`config.mk`:
```
export PLATFORM = ihp-sg13g2
export DESIGN_NAME = pe_store_unit
export DESIGN_NICKNAME = d
export VERILOG_FILES = /design/src/rtl/pe_store_unit.sv
export SDC_FILE = /design/constraint.sdc
export NUM_CORES = 1
export LEC_CHECK = 0
export ABC_AREA = 1
export CAP_MARGIN = 0
export CORE_MARGIN = 22
export CORE_UTILIZATION = 60
export CTS_BUF_LIST = sg13g2_buf_16
export DETAILED_ROUTE_END_ITERATION = 7
export DONT_BUFFER_PORTS = 1
export MAX_ROUTING_LAYER = Metal4
export PLACE_DENSITY = 0.8
export SLEW_MARGIN = 15
export SYNTH_ARGS = -nofsm -noshare
export SYNTH_HDL_FRONTEND = slang
export SYNTH_SLANG_ARGS = --single-unit
```
`constraint.sdc`:
```
create_clock -name CLK -period 1.9 [get_ports CLK]
set_clock_uncertainty 0.1 [all_clocks]
set_input_delay 0.38 -clock CLK [delete_from_list [all_inputs] [get_ports CLK]]
set_output_delay 0.38 -clock CLK [all_outputs]
set_load 0.05 [all_outputs]
```
`src/rtl/pe_store_unit.sv`:
```
// pe_store_unit: write-back engine for the PE array.
// A start pulse snapshots the four PE result words, the lane mask and the
// base address; the selected words are then written one per cycle to BRAM
// port B at consecutive addresses, and a one-cycle done pulse closes the
// operation.
module pe_store_unit #(
  parameter int DATA_W = 32,
  parameter int ADDR_W = 32,
  parameter int BASE_W = 17,
  parameter int N_PE   = 4
) (
  input  logic              CLK,
  input  logic              RST,
  input  logic              STORE_START,
  input  logic [BASE_W-1:0] BASE_ADDR,
  input  logic [N_PE-1:0]   PE_MASK,
  input  logic [DATA_W-1:0] PE_DOUT_0,
  input  logic [DATA_W-1:0] PE_DOUT_1,
  input  logic [DATA_W-1:0] PE_DOUT_2,
  input  logic [DATA_W-1:0] PE_DOUT_3,
  input  logic              WR_STALL,
  output logic [ADDR_W-1:0] addrb,
  output logic [DATA_W-1:0] dinb,
  output logic              enb,
  output logic [3:0]        web,
  output logic              STORE_BUSY,
  output logic              STORE_DONE,
  output logic [2:0]        STORE_CNT
);

  localparam int SEL_W = $clog2(N_PE);
  localparam logic [N_PE-1:0] ONE = N_PE'(1);

  localparam logic [1:0] S_IDLE  = 2'd0;
  localparam logic [1:0] S_WRITE = 2'd1;
  localparam logic [1:0] S_DONE  = 2'd2;

  logic [1:0]        state;
  logic [DATA_W-1:0] snap [N_PE];
  logic [N_PE-1:0]   pend;
  logic [BASE_W-1:0] base;
  logic [2:0]        offset;
  logic [SEL_W-1:0]  sel;
  logic              last;

  // Pick the lowest pending lane and detect whether it is the final one.
  always_comb begin
    // NOTE: every combinational output gets a default first so no latch is inferred.
    sel  = '0;
    for (int i = N_PE - 1; i >= 0; i--) begin
      if (pend[i]) sel = SEL_W'(i);
    end
    last = (pend & (pend - ONE)) == '0;
  end

  // Control FSM, snapshot registers and registered BRAM port-B outputs.
  always_ff @(posedge CLK) begin
    // NOTE: sequential state uses non-blocking assignments so all registers update together.
    if (RST) begin
      state      <= S_IDLE;
      for (int i = 0; i < N_PE; i++) snap[i] <= '0;
      pend       <= '0;
      base       <= '0;
      offset     <= '0;
      addrb      <= '0;
      dinb       <= '0;
      enb        <= 1'b0;
      web        <= 4'b0000;
      STORE_BUSY <= 1'b0;
      STORE_DONE <= 1'b0;
      STORE_CNT  <= '0;
    end else begin
      case (state)
        S_IDLE: begin
          enb        <= 1'b0;
          web        <= 4'b0000;
          STORE_DONE <= 1'b0;
          // A start arriving while the done pulse is on the outputs is dropped.
          if (STORE_START && !STORE_DONE) begin
            snap[0]    <= PE_DOUT_0;
            snap[1]    <= PE_DOUT_1;
            snap[2]    <= PE_DOUT_2;
            snap[3]    <= PE_DOUT_3;
            pend       <= PE_MASK;
            base       <= BASE_ADDR;
            offset     <= '0;
            STORE_CNT  <= '0;
            STORE_BUSY <= 1'b1;
            state      <= (PE_MASK == '0) ? S_DONE : S_WRITE;
          end else begin
            STORE_BUSY <= 1'b0;
          end
        end

        S_WRITE: begin
          STORE_DONE <= 1'b0;
          if (!WR_STALL) begin
            addrb     <= ADDR_W'(base) + ADDR_W'(offset);
            dinb      <= snap[sel];
            enb       <= 1'b1;
            web       <= 4'b1111;
            pend      <= pend & (pend - ONE);
            offset    <= offset + 3'd1;
            STORE_CNT <= STORE_CNT + 3'd1;
            if (last) state <= S_DONE;
          end else begin
            enb <= 1'b0;
            web <= 4'b0000;
          end
        end

        S_DONE: begin
          enb        <= 1'b0;
          web        <= 4'b0000;
          STORE_DONE <= 1'b1;
          state      <= S_IDLE;
        end

        default: begin
          state <= S_IDLE;
        end
      endcase
    end
  end

endmodule

```
* Yosys cells after proc, flatten, opt, wreduce, memory -nomap -nowiden
Memories as Yosys holds them, arrays and structs flattened. A register that Yosys moved wholly into a read port is not among the register bits.
Cells that the tools add are included.
Widths: inputs -> output; s select.
** Storage, ports and cells
- Word-level logic and storage cells :: 72
- Register bits :: 68
- Output and inout bits :: 74
- Memories :: 1
- Bits in writable memories :: 128
** Memory list
- snap :: words 4, width 32, read ports 1, clocked after Yosys merged registers in 1, wr ports 4, RTL line 39 : logic [DATA_W-1:0] snap [N_PE];
** Operators by class
- Add/sub/neg operators :: 4
- Bitwise logic cells :: 6
- Reductions and logical operators :: 14
- Equal/unequal tests :: 5
- Mux-type cells :: 32
** Operator list (number)
- $mux 32 :: 4
- $add 17x3->18 :: 1
- $mux 2 :: 8
- $pmux 4 s2 :: 2
- $mux 4 :: 3
- $pmux 3 s2 :: 2
- $mux 3 :: 3
- $logic_not 4->1 :: 2
- $mux 1 :: 7
- $add 3x1->3 const B :: 2
- $ne 2x2->1 const B :: 3
- $reduce_and 3->1 :: 2
- $reduce_bool 2->1 :: 3
- $and 4x4->4 :: 1
- $or 1x1->1 :: 4
- $pmux 1 s2 :: 2
- $pmux 2 s2 :: 1
- $reduce_and 2->1 :: 2
- $reduce_or 2->1 :: 2
- $sub 4x1->4 const B :: 1
- $eq 2x1->1 const B :: 1
- $eq 2x2->1 const B :: 1
- $logic_not 2->1 :: 1
- $logic_and 1x1->1 :: 1
- other kinds (2) :: 2

* Logic depth before layout (Yosys ltp)
Gate-level depths: netlist of the first run.
- Word-level depth :: 7
- Gate-level depth with buffers :: 14

* Worst setup path after synthesis of the first run
Ideal clock, no wire load.
- Path type :: register to register
- Start point :: reg offset[0]
- End point :: reg addrb[16]
- Library setup time :: 125 ps
- Required time :: 1675 ps
- Cell stages (with the launch flop) :: 14
- Setup slack :: 177 ps
- Arrival time :: 1498 ps
- Cell sequence :: dfrbpq_1 buf_8 nand2_2 o21ai_1 nand2_2 nand2_2 nand4_1 nor3_2 nand4_1 buf_4 nor3_2 nand4_1 nand2_2 a21oi_2
** On the way
- Cells in the longest elaborated chain, start to end :: 1
** RTL lines
- from (decl) :: RTL line 42 : logic [2:0] offset;
- from (signal assigned) :: RTL line 103 : offset <= offset + 3'd1;
- $add 17x3->18 :: RTL line 98 : addrb <= ADDR_W'(base) + ADDR_W'(offset);
- to (signal assigned) :: RTL line 98
- to (decl) :: RTL line 22 : output logic [ADDR_W-1:0] addrb,
No other way between the ends.
A chain may end at the register's enable or synchronous reset.

* Final worst setup path of the first run
- Start point :: reg base[0]
- End point :: reg addrb[16]
** On the way
- Cells in the longest elaborated chain, start to end :: 1
** RTL lines
- from (decl) :: RTL line 41 : logic [BASE_W-1:0] base;
- from (signal assigned) :: RTL line 63 : base <= '0;
- from (signal assigned) :: RTL line 85 : base <= BASE_ADDR;
- $add 17x3->18 :: RTL line 98
No other way between the ends.

==> results of run 1 <==
==> per-stage QoR <==
step / total power (uW) / area, sq um / instances
3_3_place_gp: 8516 / 19560 / 1369
4_1_cts: 12430 / 21100 / 1403
6_report: 12440 / 21160 / 1409
2_1_floorplan: 7999 / 19150 / 1340
5_1_grt: 12840 / 21160 / 1409
3_5_place_dp: 8566 / 19560 / 1369
==> worst max-delay path: stages (launching register included) <==
cell and delay, ns:
dfrbpq_2 0.20, nand2_2 0.06, o21ai_1 0.14, nand2_2 0.07, nand2_2 0.05, nand4_1 0.09, buf_2 0.12, nor3_2 0.11
nand4_1 0.13, buf_2 0.11, nor3_2 0.17, nand4_1 0.21, nand2_2 0.07, a21oi_2 0.05
==> sequential cells by signal (all words and copies together), names as in the netlist <==
signal,flops
state,2
STORE_CNT,3
addrb,18
offset,3
dinb,32
STORE_DONE,1
STORE_BUSY,1
web,1
pend,4
base,17
snap,128
==> layer usage <==
metal / wire length, microns / vias to the layer above / share of wire (%)
Metal5: 0 / - / 0
Metal4: 1538 / 0 / 4.1
Metal3: 16380 / 205 / 43
Metal2: 19800 / 3564 / 52
Metal1: - / 4139 / -
==> worst max-delay path by stage <==
stage	startpoint	slack, ns	endpoint
5_1_grt	base[0]	-0.01	addrb[16]
6_report	base[0]	0.1	addrb[16]
3_5_place_dp	base[0]	0.02	addrb[16]
2_1_floorplan	offset[0]	0.18	addrb[16]
3_3_place_gp	base[0]	0.10	addrb[16]
4_1_cts	base[0]	0.01	addrb[16]
==> report_power, final <==
part           total [uW]  internal [uW]  switching, uW
Clock                3880           2600           1280
Combinational        1590            496           1090
Sequential           6970           6620            344
Total               12400           9720           2720
==> final cells by class <==
type                            instances  area, sq um
Clock buffer                           34         1542
Fill cell                            1331         7829
Inverter                              164        892.7
Tie cell                              224         1626
Sequential cell                       210        10290
Multi-Input combinational cell        651         5659
Timing Repair Buffer                  126         1143
==> kinds of logic (layout without fill, tap and decap cells) <==
family          count (synthesis)  count (layout)  share of synthesized area [%]
flops                         210             210                          58.68
simple gates                  272             272                          11.81
xor+xnor                       11              11                         0.9107
buf+inv                       255             324                          8.993
compound gates                368             368                          19.53
other cells                     2             224                        0.08279
==> cells in the final DEF, fill, tap and decap left out, drive strengths merged, types with 4 or more instances in the layout <==
cell,n
nor3,10
a21oi,126
a22oi,32
xnor2,10
nand2b,4
tiehi,210
buf,160
nand3,4
nor2,13
inv,164
o21ai,205
tielo,14
nand2,232
dfrbpq,210
==> timing repair <==
action,4_1_cts,5_1_grt
hold endpoints to repair,0,0
setup endpoints to repair,0,6
setup buffers,0,6
resized for setup,0,4
==> impl_metrics.yaml, run 1 <==
synthesis:
  synth.avg_cell_area_sq_um: 15.68
  synthCells: 1118
  yosysSeqAreaShare_pct: 58.68
  yosys-top-cells-area: "dfrbpq_1, o21ai_1, nand2_1, a21oi_1, inv_1"
  ys.flop_type: "dfrbpq_1"
  yosys-top-cells-count: "nand2_1, dfrbpq_1, o21ai_1"
  netlist_area_sq_um: 17530
  yosysTopAreaCell: "dfrbpq_1"
  synth_seq_cells: 210
  yosysMostFrequentCell: "nand2_1"
  yosys.cell_types.count: 27
  ys_warn_count: 1
  synth_top_area_share_pct: 58.68
timing:
  post-route-period-util_pct: 94.86
  whs_ns: 0.08857
  fin_crit_ns: 1.802
  finalSetupViolCount: 0
  tns_ns: 0
  setup_slack_ns: 0.09775
  tightestPinTransition_ns: 0.2905
  drv_slew: 0
  maxSlewHeadroom_pct: 88.41
  hold_violations: 0
  drv_fanout: 0
  fmax_mhz: 554.9
die:
  start_util_pct: 60.49
  nWellTaps: 0
  rows: 45
  die_h_microns: 215.0
  coreArea_sq_um: 28990
  dieArea_sq_um: 46200
  io_pins: 227
  die_width_microns: 215.0
clock_tree:
  clock_latency_ns: 0.24
  cts_tree: "built"
  ctsRootBufferMaster: "buf_16"
  cts_buffers: 32
  cts.path.max_buffers: 3
  postCtsHoldBufs: 0
  numClockSinks: 210
  clk_pin_slew_ns: 0.02
  htreeDepth: 2
finish:
  fin_util_pct: 72.99
  n_antenna_cell: 0
  area_delta_synth_final_pct: 20.65
  final_nets: 1562
  drive_gt1_share_pct: 5.323
drt:
  drc: 0
  drt_iter0_drc: 414
  wl_microns: 37720
  viasPerCell: 5.612
  vias: 7908
  wire_per_inst_microns: 26.77
  first_pass_iters: 5
  postRouteAntennaNets: 0
setup_path:
  r2r-start: "base[0]"
  required_ns: 1.92
  end_kind: "flop"
  r2r-end: "addrb[16]"
  reg2reg_slack_ns: 0.1
  crit_arrival_ns: 1.82
  critical_path_class: "flop to flop"
  crit_fanout: 5
  cp-start-kind: "flop"
  rr_worst_depth: 13
worst_hold_path:
  min_to: "addrb[10]"
  hold_start: "RST"
  hold_depth: 1
  hold_path_class: "input port to flop"
placement:
  io_buffers: 0
  post-dp-hpwl_microns: 29950
  dp_slack_ns: 0.01948
  routabilityCongestion: 0.7176
grt:
  track_usage_pct: 14.87
  grt_pass1_vias: 7933
  grt_pass1_wl_microns: 56430
  top_usage_layer: "Metal2"
  antenna_found_initial: 0
  grt_overflow: 0
  gr-usage-metal4_pct: 0.05880
  use_metal2_pct: 27.74
  grt_util_metal3_pct: 16.36
  grt_max_degree: 13
power_and_ir_drop:
  p_leak_uw: 0.6084
  power_density_nw_per_um2: 587.8
  peakVddDrop_uv: 13200
outcome:
  outcome: "finished, final reports clean"
job:
  cap_violations: 0
Power figures use the tool's default switching activity.
==> inputs of run 2 (changes only) <==
--- a/config.mk
+++ b/config.mk
@@ -5,15 +5,13 @@
 export SDC_FILE = /design/constraint.sdc
 export NUM_CORES = 1
 export LEC_CHECK = 0
-export ABC_AREA = 1
 export CAP_MARGIN = 0
 export CORE_MARGIN = 22
 export CORE_UTILIZATION = 60
 export CTS_BUF_LIST = sg13g2_buf_16
 export DETAILED_ROUTE_END_ITERATION = 7
 export DONT_BUFFER_PORTS = 1
-export MAX_ROUTING_LAYER = Metal4
-export PLACE_DENSITY = 0.8
+export PLACE_DENSITY = 0.79
 export SLEW_MARGIN = 15
 export SYNTH_ARGS = -nofsm -noshare
 export SYNTH_HDL_FRONTEND = slang
==> run 2 against run 1 <==
  * Clock-buffer cell count stayed put
  * First-iteration DRC count is 24% lower
  * Sequential share of layout area is 1.5 points lower
  * Fmax is 10% higher
  * Combinational power is 25% lower
  * Critical path depth is 5 lower
  * Global-route usage is 4.2 points lower
  * Worst hold slack better by 0.012 ns
  * Cell count is 2.6% higher
  * Non-clock buffer count is 7 lower
  * Critical path type unchanged
==> impl_metrics.yaml, run 2 <==
grt:
  track_usage_pct: 10.65
  grt_util_metal3_pct: 17.64
  use_metal2_pct: 25.74
  grt_pass1_wl_microns: 59820
  antenna_found_initial: 0
  top_usage_layer: "Metal2"
  gr-usage-metal4_pct: 0.09127
  grt_max_degree: 197
  grt_overflow: 0
  grt_pass1_vias: 8498
drt:
  postRouteAntennaNets: 0
  wire_per_inst_microns: 27.44
  drc: 0
  vias: 8301
  drt_iter0_drc: 316
  first_pass_iters: 5
  viasPerCell: 5.741
  wl_microns: 39680
synthesis:
  ys_warn_count: 1
  ys.flop_type: "dfrbpq_1"
  yosysSeqAreaShare_pct: 54.56
  yosys.cell_types.count: 31
  yosysTopAreaCell: "dfrbpq_1"
  yosys-top-cells-area: "dfrbpq_1, nand2_1, a21oi_1, nand2b_1, o21ai_1"
  yosysMostFrequentCell: "nand2_1"
  synthCells: 1191
  yosys-top-cells-count: "nand2_1, a21oi_1, dfrbpq_1"
  netlist_area_sq_um: 18860
  synth_seq_cells: 210
  synth_top_area_share_pct: 54.56
  synth.avg_cell_area_sq_um: 15.83
setup_path:
  cpMostUsedCell: "buf_1"
  required_ns: 1.92
  slowest_delay_ns: 0.24
  end_kind: "flop"
  crit_fanout: 8
  r2r-end: "pend[0]"
  rr_worst_depth: 8
  r2r-start: "state[1]"
  cp-start-kind: "flop"
  crit_arrival_ns: 1.65
  reg2reg_slack_ns: 0.27
  crit_chain: "buf_1, nor2_1, nand3b_1, buf_1, buf_1, buf_1, nand3_1, a21oi_1"
  worst_path_max_delay_cell: "buf_1"
  crit_start: "state[1]"
  critical_path_class: "flop to flop"
worst_hold_path:
  min_to: "base[3]"
  hold_depth: 1
  hold_start: "RST"
  hold_path_class: "input port to flop"
clock_tree:
  cts_tree: "built"
  ctsRootBufferMaster: "buf_16"
  cts_buffers: 32
  cts_setup_buffers: 0
  clk_pin_slew_ns: 0.03
  numClockSinks: 210
  clock_latency_ns: 0.25
  postCtsHoldBufs: 0
  cts_resized: 0
  cts.path.max_buffers: 3
  htreeDepth: 2
power_and_ir_drop:
  p_leak_uw: 0.6722
  peakVddDrop_uv: 10790
  power_density_nw_per_um2: 539.2
timing:
  rsz0062_at_grt: "no"
  fmax_mhz: 613.1
  drv_fanout: 0
  setup_slack_ns: 0.2690
  hold_violations: 0
  tightestPinTransition_ns: 0.5165
  post-route-period-util_pct: 85.84
  fin_crit_ns: 1.631
  finalSetupViolCount: 0
  maxSlewHeadroom_pct: 79.40
  drv_slew: 0
  tns_ns: 0
finish:
  reg.largest.list: "snap: 128 flops, dinb: 32 flops, addrb: 18 flops"
  final_cell_mix: "nand2_1, a21oi_1, dfrbpq_1, tiehi, nand2b_1"
  fin_area_sq_um: 21800
  fin_util_pct: 70.77
  drive_gt1_share_pct: 4.149
  area_delta_synth_final_pct: 15.60
  n_antenna_cell: 0
  top_register: "snap"
  largest_reg_flops: 128
  final_nets: 1599
  final_common_cell: "nand2_1"
die:
  io_pins: 227
  coreArea_sq_um: 30800
  die_width_microns: 221.3
  nWellTaps: 0
  dieArea_sq_um: 48960
  rows: 46
  start_util_pct: 61.22
  die_h_microns: 221.3
placement:
  post-dp-hpwl_microns: 31000
  io_buffers: 0
  dp_slack_ns: 0.2757
  placed_area_sq_um: 20250
  routabilityCongestion: 0.5518
job:
  cap_violations: 0
outcome:
  outcome: "finished, final reports clean"
run 2: cell count changes after synthesis, sizes merged, moves of 29 or more:
cell | previous run | this run
a21oi | 126 | 236
o21ai | 205 | 80
a22oi | 32 | 2
nand2 | 232 | 338
buf | 91 | 120
nand2b | 4 | 103
inv | 164 | 9
run 2: cells by family after synthesis:
family | after synthesis | share of synthesized area (%)
XOR/XNOR | 19 | 1.463
flip-flops | 210 | 54.56
other | 2 | 0.07698
buffers and inverters | 129 | 6.476
multiplexers | 5 | 0.4811
AO/OA/AOI/OAI | 321 | 15.56
AND/OR/NAND/NOR | 505 | 21.38
run 2: worst max-delay path: cells and delay by family (launching register included):
kind            cells  cell delay [ns]
flops               1             0.23
simple gates        3             0.25
buf+inv             4             0.83
compound gates      1             0.09
run 2: report_power, final:
part           internal (uW)  total, uW  switching, uW
Sequential              6430       6680            246
Combinational            449       1190            741
Clock                   2600       3890           1290
Total                   9480      11800           2270
run 2: area by class of cell:
class	instances	area (sq um)
timing repair buffer	119	959.8
multi-input combinational	850	7332
inverter	9	48.99
clock buffer	34	1542
fill	1456	9001
sequential	210	10290
tie	224	1626
run 2: worst max-delay path by stage:
stage	to	slack, ns	cells after the start
final	pend[0]	0.27	8
after global routing	pend[3]	0.15	8
after CTS	snap[2][14]	0.27	8
after detailed placement	snap[1][14]	0.28	7
after global placement	pend[0]	0.36	8
after floorplan	dinb[11]	0.68	8
run 2: stage by stage:
step                      std cells  hold slack, ns  total power [uW]
after floorplan                1413          0.1755              7601
after global placement         1412          0.1852              7852
after detailed placement       1412          0.1892              7893
after CTS                      1446          0.1052             11760
after global routing           1446         0.09743             12090
final                          1446          0.1004             11750
run 2: per-layer routing:
layer	wire length [microns]	share of wire (%)	vias up
Metal1	-	-	4351
Metal2	20450	52	3816
Metal3	18530	47	134
Metal4	698	1.8	0
Metal5	0	0	-
==> inputs of run 3 (changes only) <==
--- a/config.mk
+++ b/config.mk
@@ -6,12 +6,13 @@
 export NUM_CORES = 1
 export LEC_CHECK = 0
 export CAP_MARGIN = 0
+export CORE_ASPECT_RATIO = 0.5
 export CORE_MARGIN = 22
-export CORE_UTILIZATION = 60
+export CORE_UTILIZATION = 50
 export CTS_BUF_LIST = sg13g2_buf_16
 export DETAILED_ROUTE_END_ITERATION = 7
 export DONT_BUFFER_PORTS = 1
-export PLACE_DENSITY = 0.79
+export PLACE_DENSITY = 0.68
 export SLEW_MARGIN = 15
 export SYNTH_ARGS = -nofsm -noshare
 export SYNTH_HDL_FRONTEND = slang
==> run 3 against run 2 <==
  * Clock-buffer cell count is the same
  * Total power increased by 0.24%
  * Sequential power about the same
  * Final area rose by 0.14%
  * Routed wire length is 1.6% higher
  * Die area rose by 18%
  * Largest power group unchanged
  * Highest routed layer unchanged
==> impl_metrics.yaml, run 3 (synthesis results as in run 2) <==
timing:
  maxSlewHeadroom_pct: 79.05
  hold_violations: 0
  drv_fanout: 0
  tightestPinTransition_ns: 0.5254
  whs_ns: 0.1018
  drv_slew: 0
  rsz0062_at_grt: "no"
  tns_ns: 0
  fmax_mhz: 622.1
  finalSetupViolCount: 0
  fin_crit_ns: 1.608
  post-route-period-util_pct: 84.61
finish:
  area_delta_synth_final_pct: 15.76
  final_common_cell: "nand2_1"
  n_antenna_cell: 0
  reg.largest.list: "snap: 128 flops, dinb: 32 flops, addrb: 18 flops"
  fin_util_pct: 58.52
  top_register: "snap"
  final_nets: 1598
  final_cell_mix: "nand2_1, a21oi_1, dfrbpq_1, tiehi, nand2b_1"
  largest_reg_flops: 128
  drive_gt1_share_pct: 4.360
clock_tree:
  cts_buffers: 32
  cts.path.max_buffers: 3
  cts_resized: 0
  cts_setup_buffers: 0
  postCtsHoldBufs: 0
  clk_pin_slew_ns: 0.03
  cts_tree: "built"
  ctsRootBufferMaster: "buf_16"
  htreeDepth: 2
  clock_latency_ns: 0.24
  numClockSinks: 210
drt:
  first_pass_iters: 5
  wire_per_inst_microns: 27.91
  viasPerCell: 5.740
  drt_iter0_drc: 452
  postRouteAntennaNets: 0
  drc: 0
  vias: 8294
  wl_microns: 40330
grt:
  grt_pass1_wl_microns: 61000
  grt_pass1_vias: 8562
  grt_max_degree: 197
  grt_overflow: 0
  track_usage_pct: 8.952
  antenna_found_initial: 0
power_and_ir_drop:
  power_density_nw_per_um2: 539.7
  peakVddDrop_uv: 14430
  p_leak_uw: 1.068
die:
  dieArea_sq_um: 57770
  die_h_microns: 181.3
  coreArea_sq_um: 37300
  nWellTaps: 0
  io_pins: 227
  start_util_pct: 50.55
  die_width_microns: 318.6
  rows: 36
placement:
  routabilityCongestion: 0.5163
  post-dp-hpwl_microns: 31780
  io_buffers: 0
outcome:
  outcome: "finished, final reports clean"
setup_path:
  worst_path_max_delay_cell: "dfrbpq_1"
  crit_family: "simple AND/OR/NAND/NOR gates"
  end_kind: "flop"
  cp-start-kind: "flop"
  path_buf_inv: 3
  required_ns: 1.91
  crit_arrival_ns: 1.62
  cpMostUsedCell: "buf_1"
  slowest_delay_ns: 0.29
  crit_fanout: 8
  crit_chain: "nand2b_1, nor3_1, buf_4, buf_1, buf_1, nand2_1, a21oi_1"
  critical_path_class: "flop to flop"
job:
  cap_violations: 0
worst_hold_path:
  hold_path_class: "input port to flop"
[run 3: cell count changes in the layout (fill, tap and decap cells not counted), sizes merged]
cell	previous run	this run
buf	153	152
[run 3: where the power goes]
part	internal (uW)	total, uW	switching (uW)
registers	6430	6680	246
logic	462	1200	734
clock network	2600	3910	1310
total	9490	11800	2290
[run 3: metal layers]
layer / GRT usage, % / part of all wire, % / vias up / wire length (microns)
Metal5: 0 / 0 / - / 0
Metal4: 0 / 2.2 / 0 / 879
Metal3: 13.71 / 42 / 146 / 16880
Metal2: 23.14 / 56 / 3791 / 22580
Metal1: - / - / 4357 / -
[run 3: path summary, 6_finish.rpt]
check                                  from     endpoint  slack, ns  depth (start not counted)
worst max-delay path             STORE_DONE   snap[2][5]       0.29                          7
worst min-delay path                    RST      base[0]       0.10                          1
worst max register to register   STORE_DONE   snap[2][5]       0.29                          7
worst min register to register  snap[1][26]  snap[1][26]       0.19                          2
[run 3: stage by stage]
step / area [sq um] / power (uW) / std cells / setup slack (ns)
5_1_grt: 21830 / 12180 / 1445 / 0.09776
2_1_floorplan: 20470 / 7601 / 1413 / 0.6764
3_5_place_dp: 20290 / 7919 / 1411 / 0.2886
4_1_cts: 21830 / 11850 / 1445 / 0.2534
3_3_place_gp: 20290 / 7888 / 1411 / 0.3175
6_report: 21830 / 11780 / 1445 / 0.2925
[run 3: final cells by class]
| type | count | area (sq um) |
|---|---|---|
| tie cells | 224 | 1626 |
| multi-input cells | 850 | 7332 |
| fillers | 2006 | 15470 |
| flip-flops and latches | 210 | 10290 |
| clock buffers | 34 | 1542 |
| repair buffers | 118 | 990.7 |
| inverters | 9 | 48.99 |
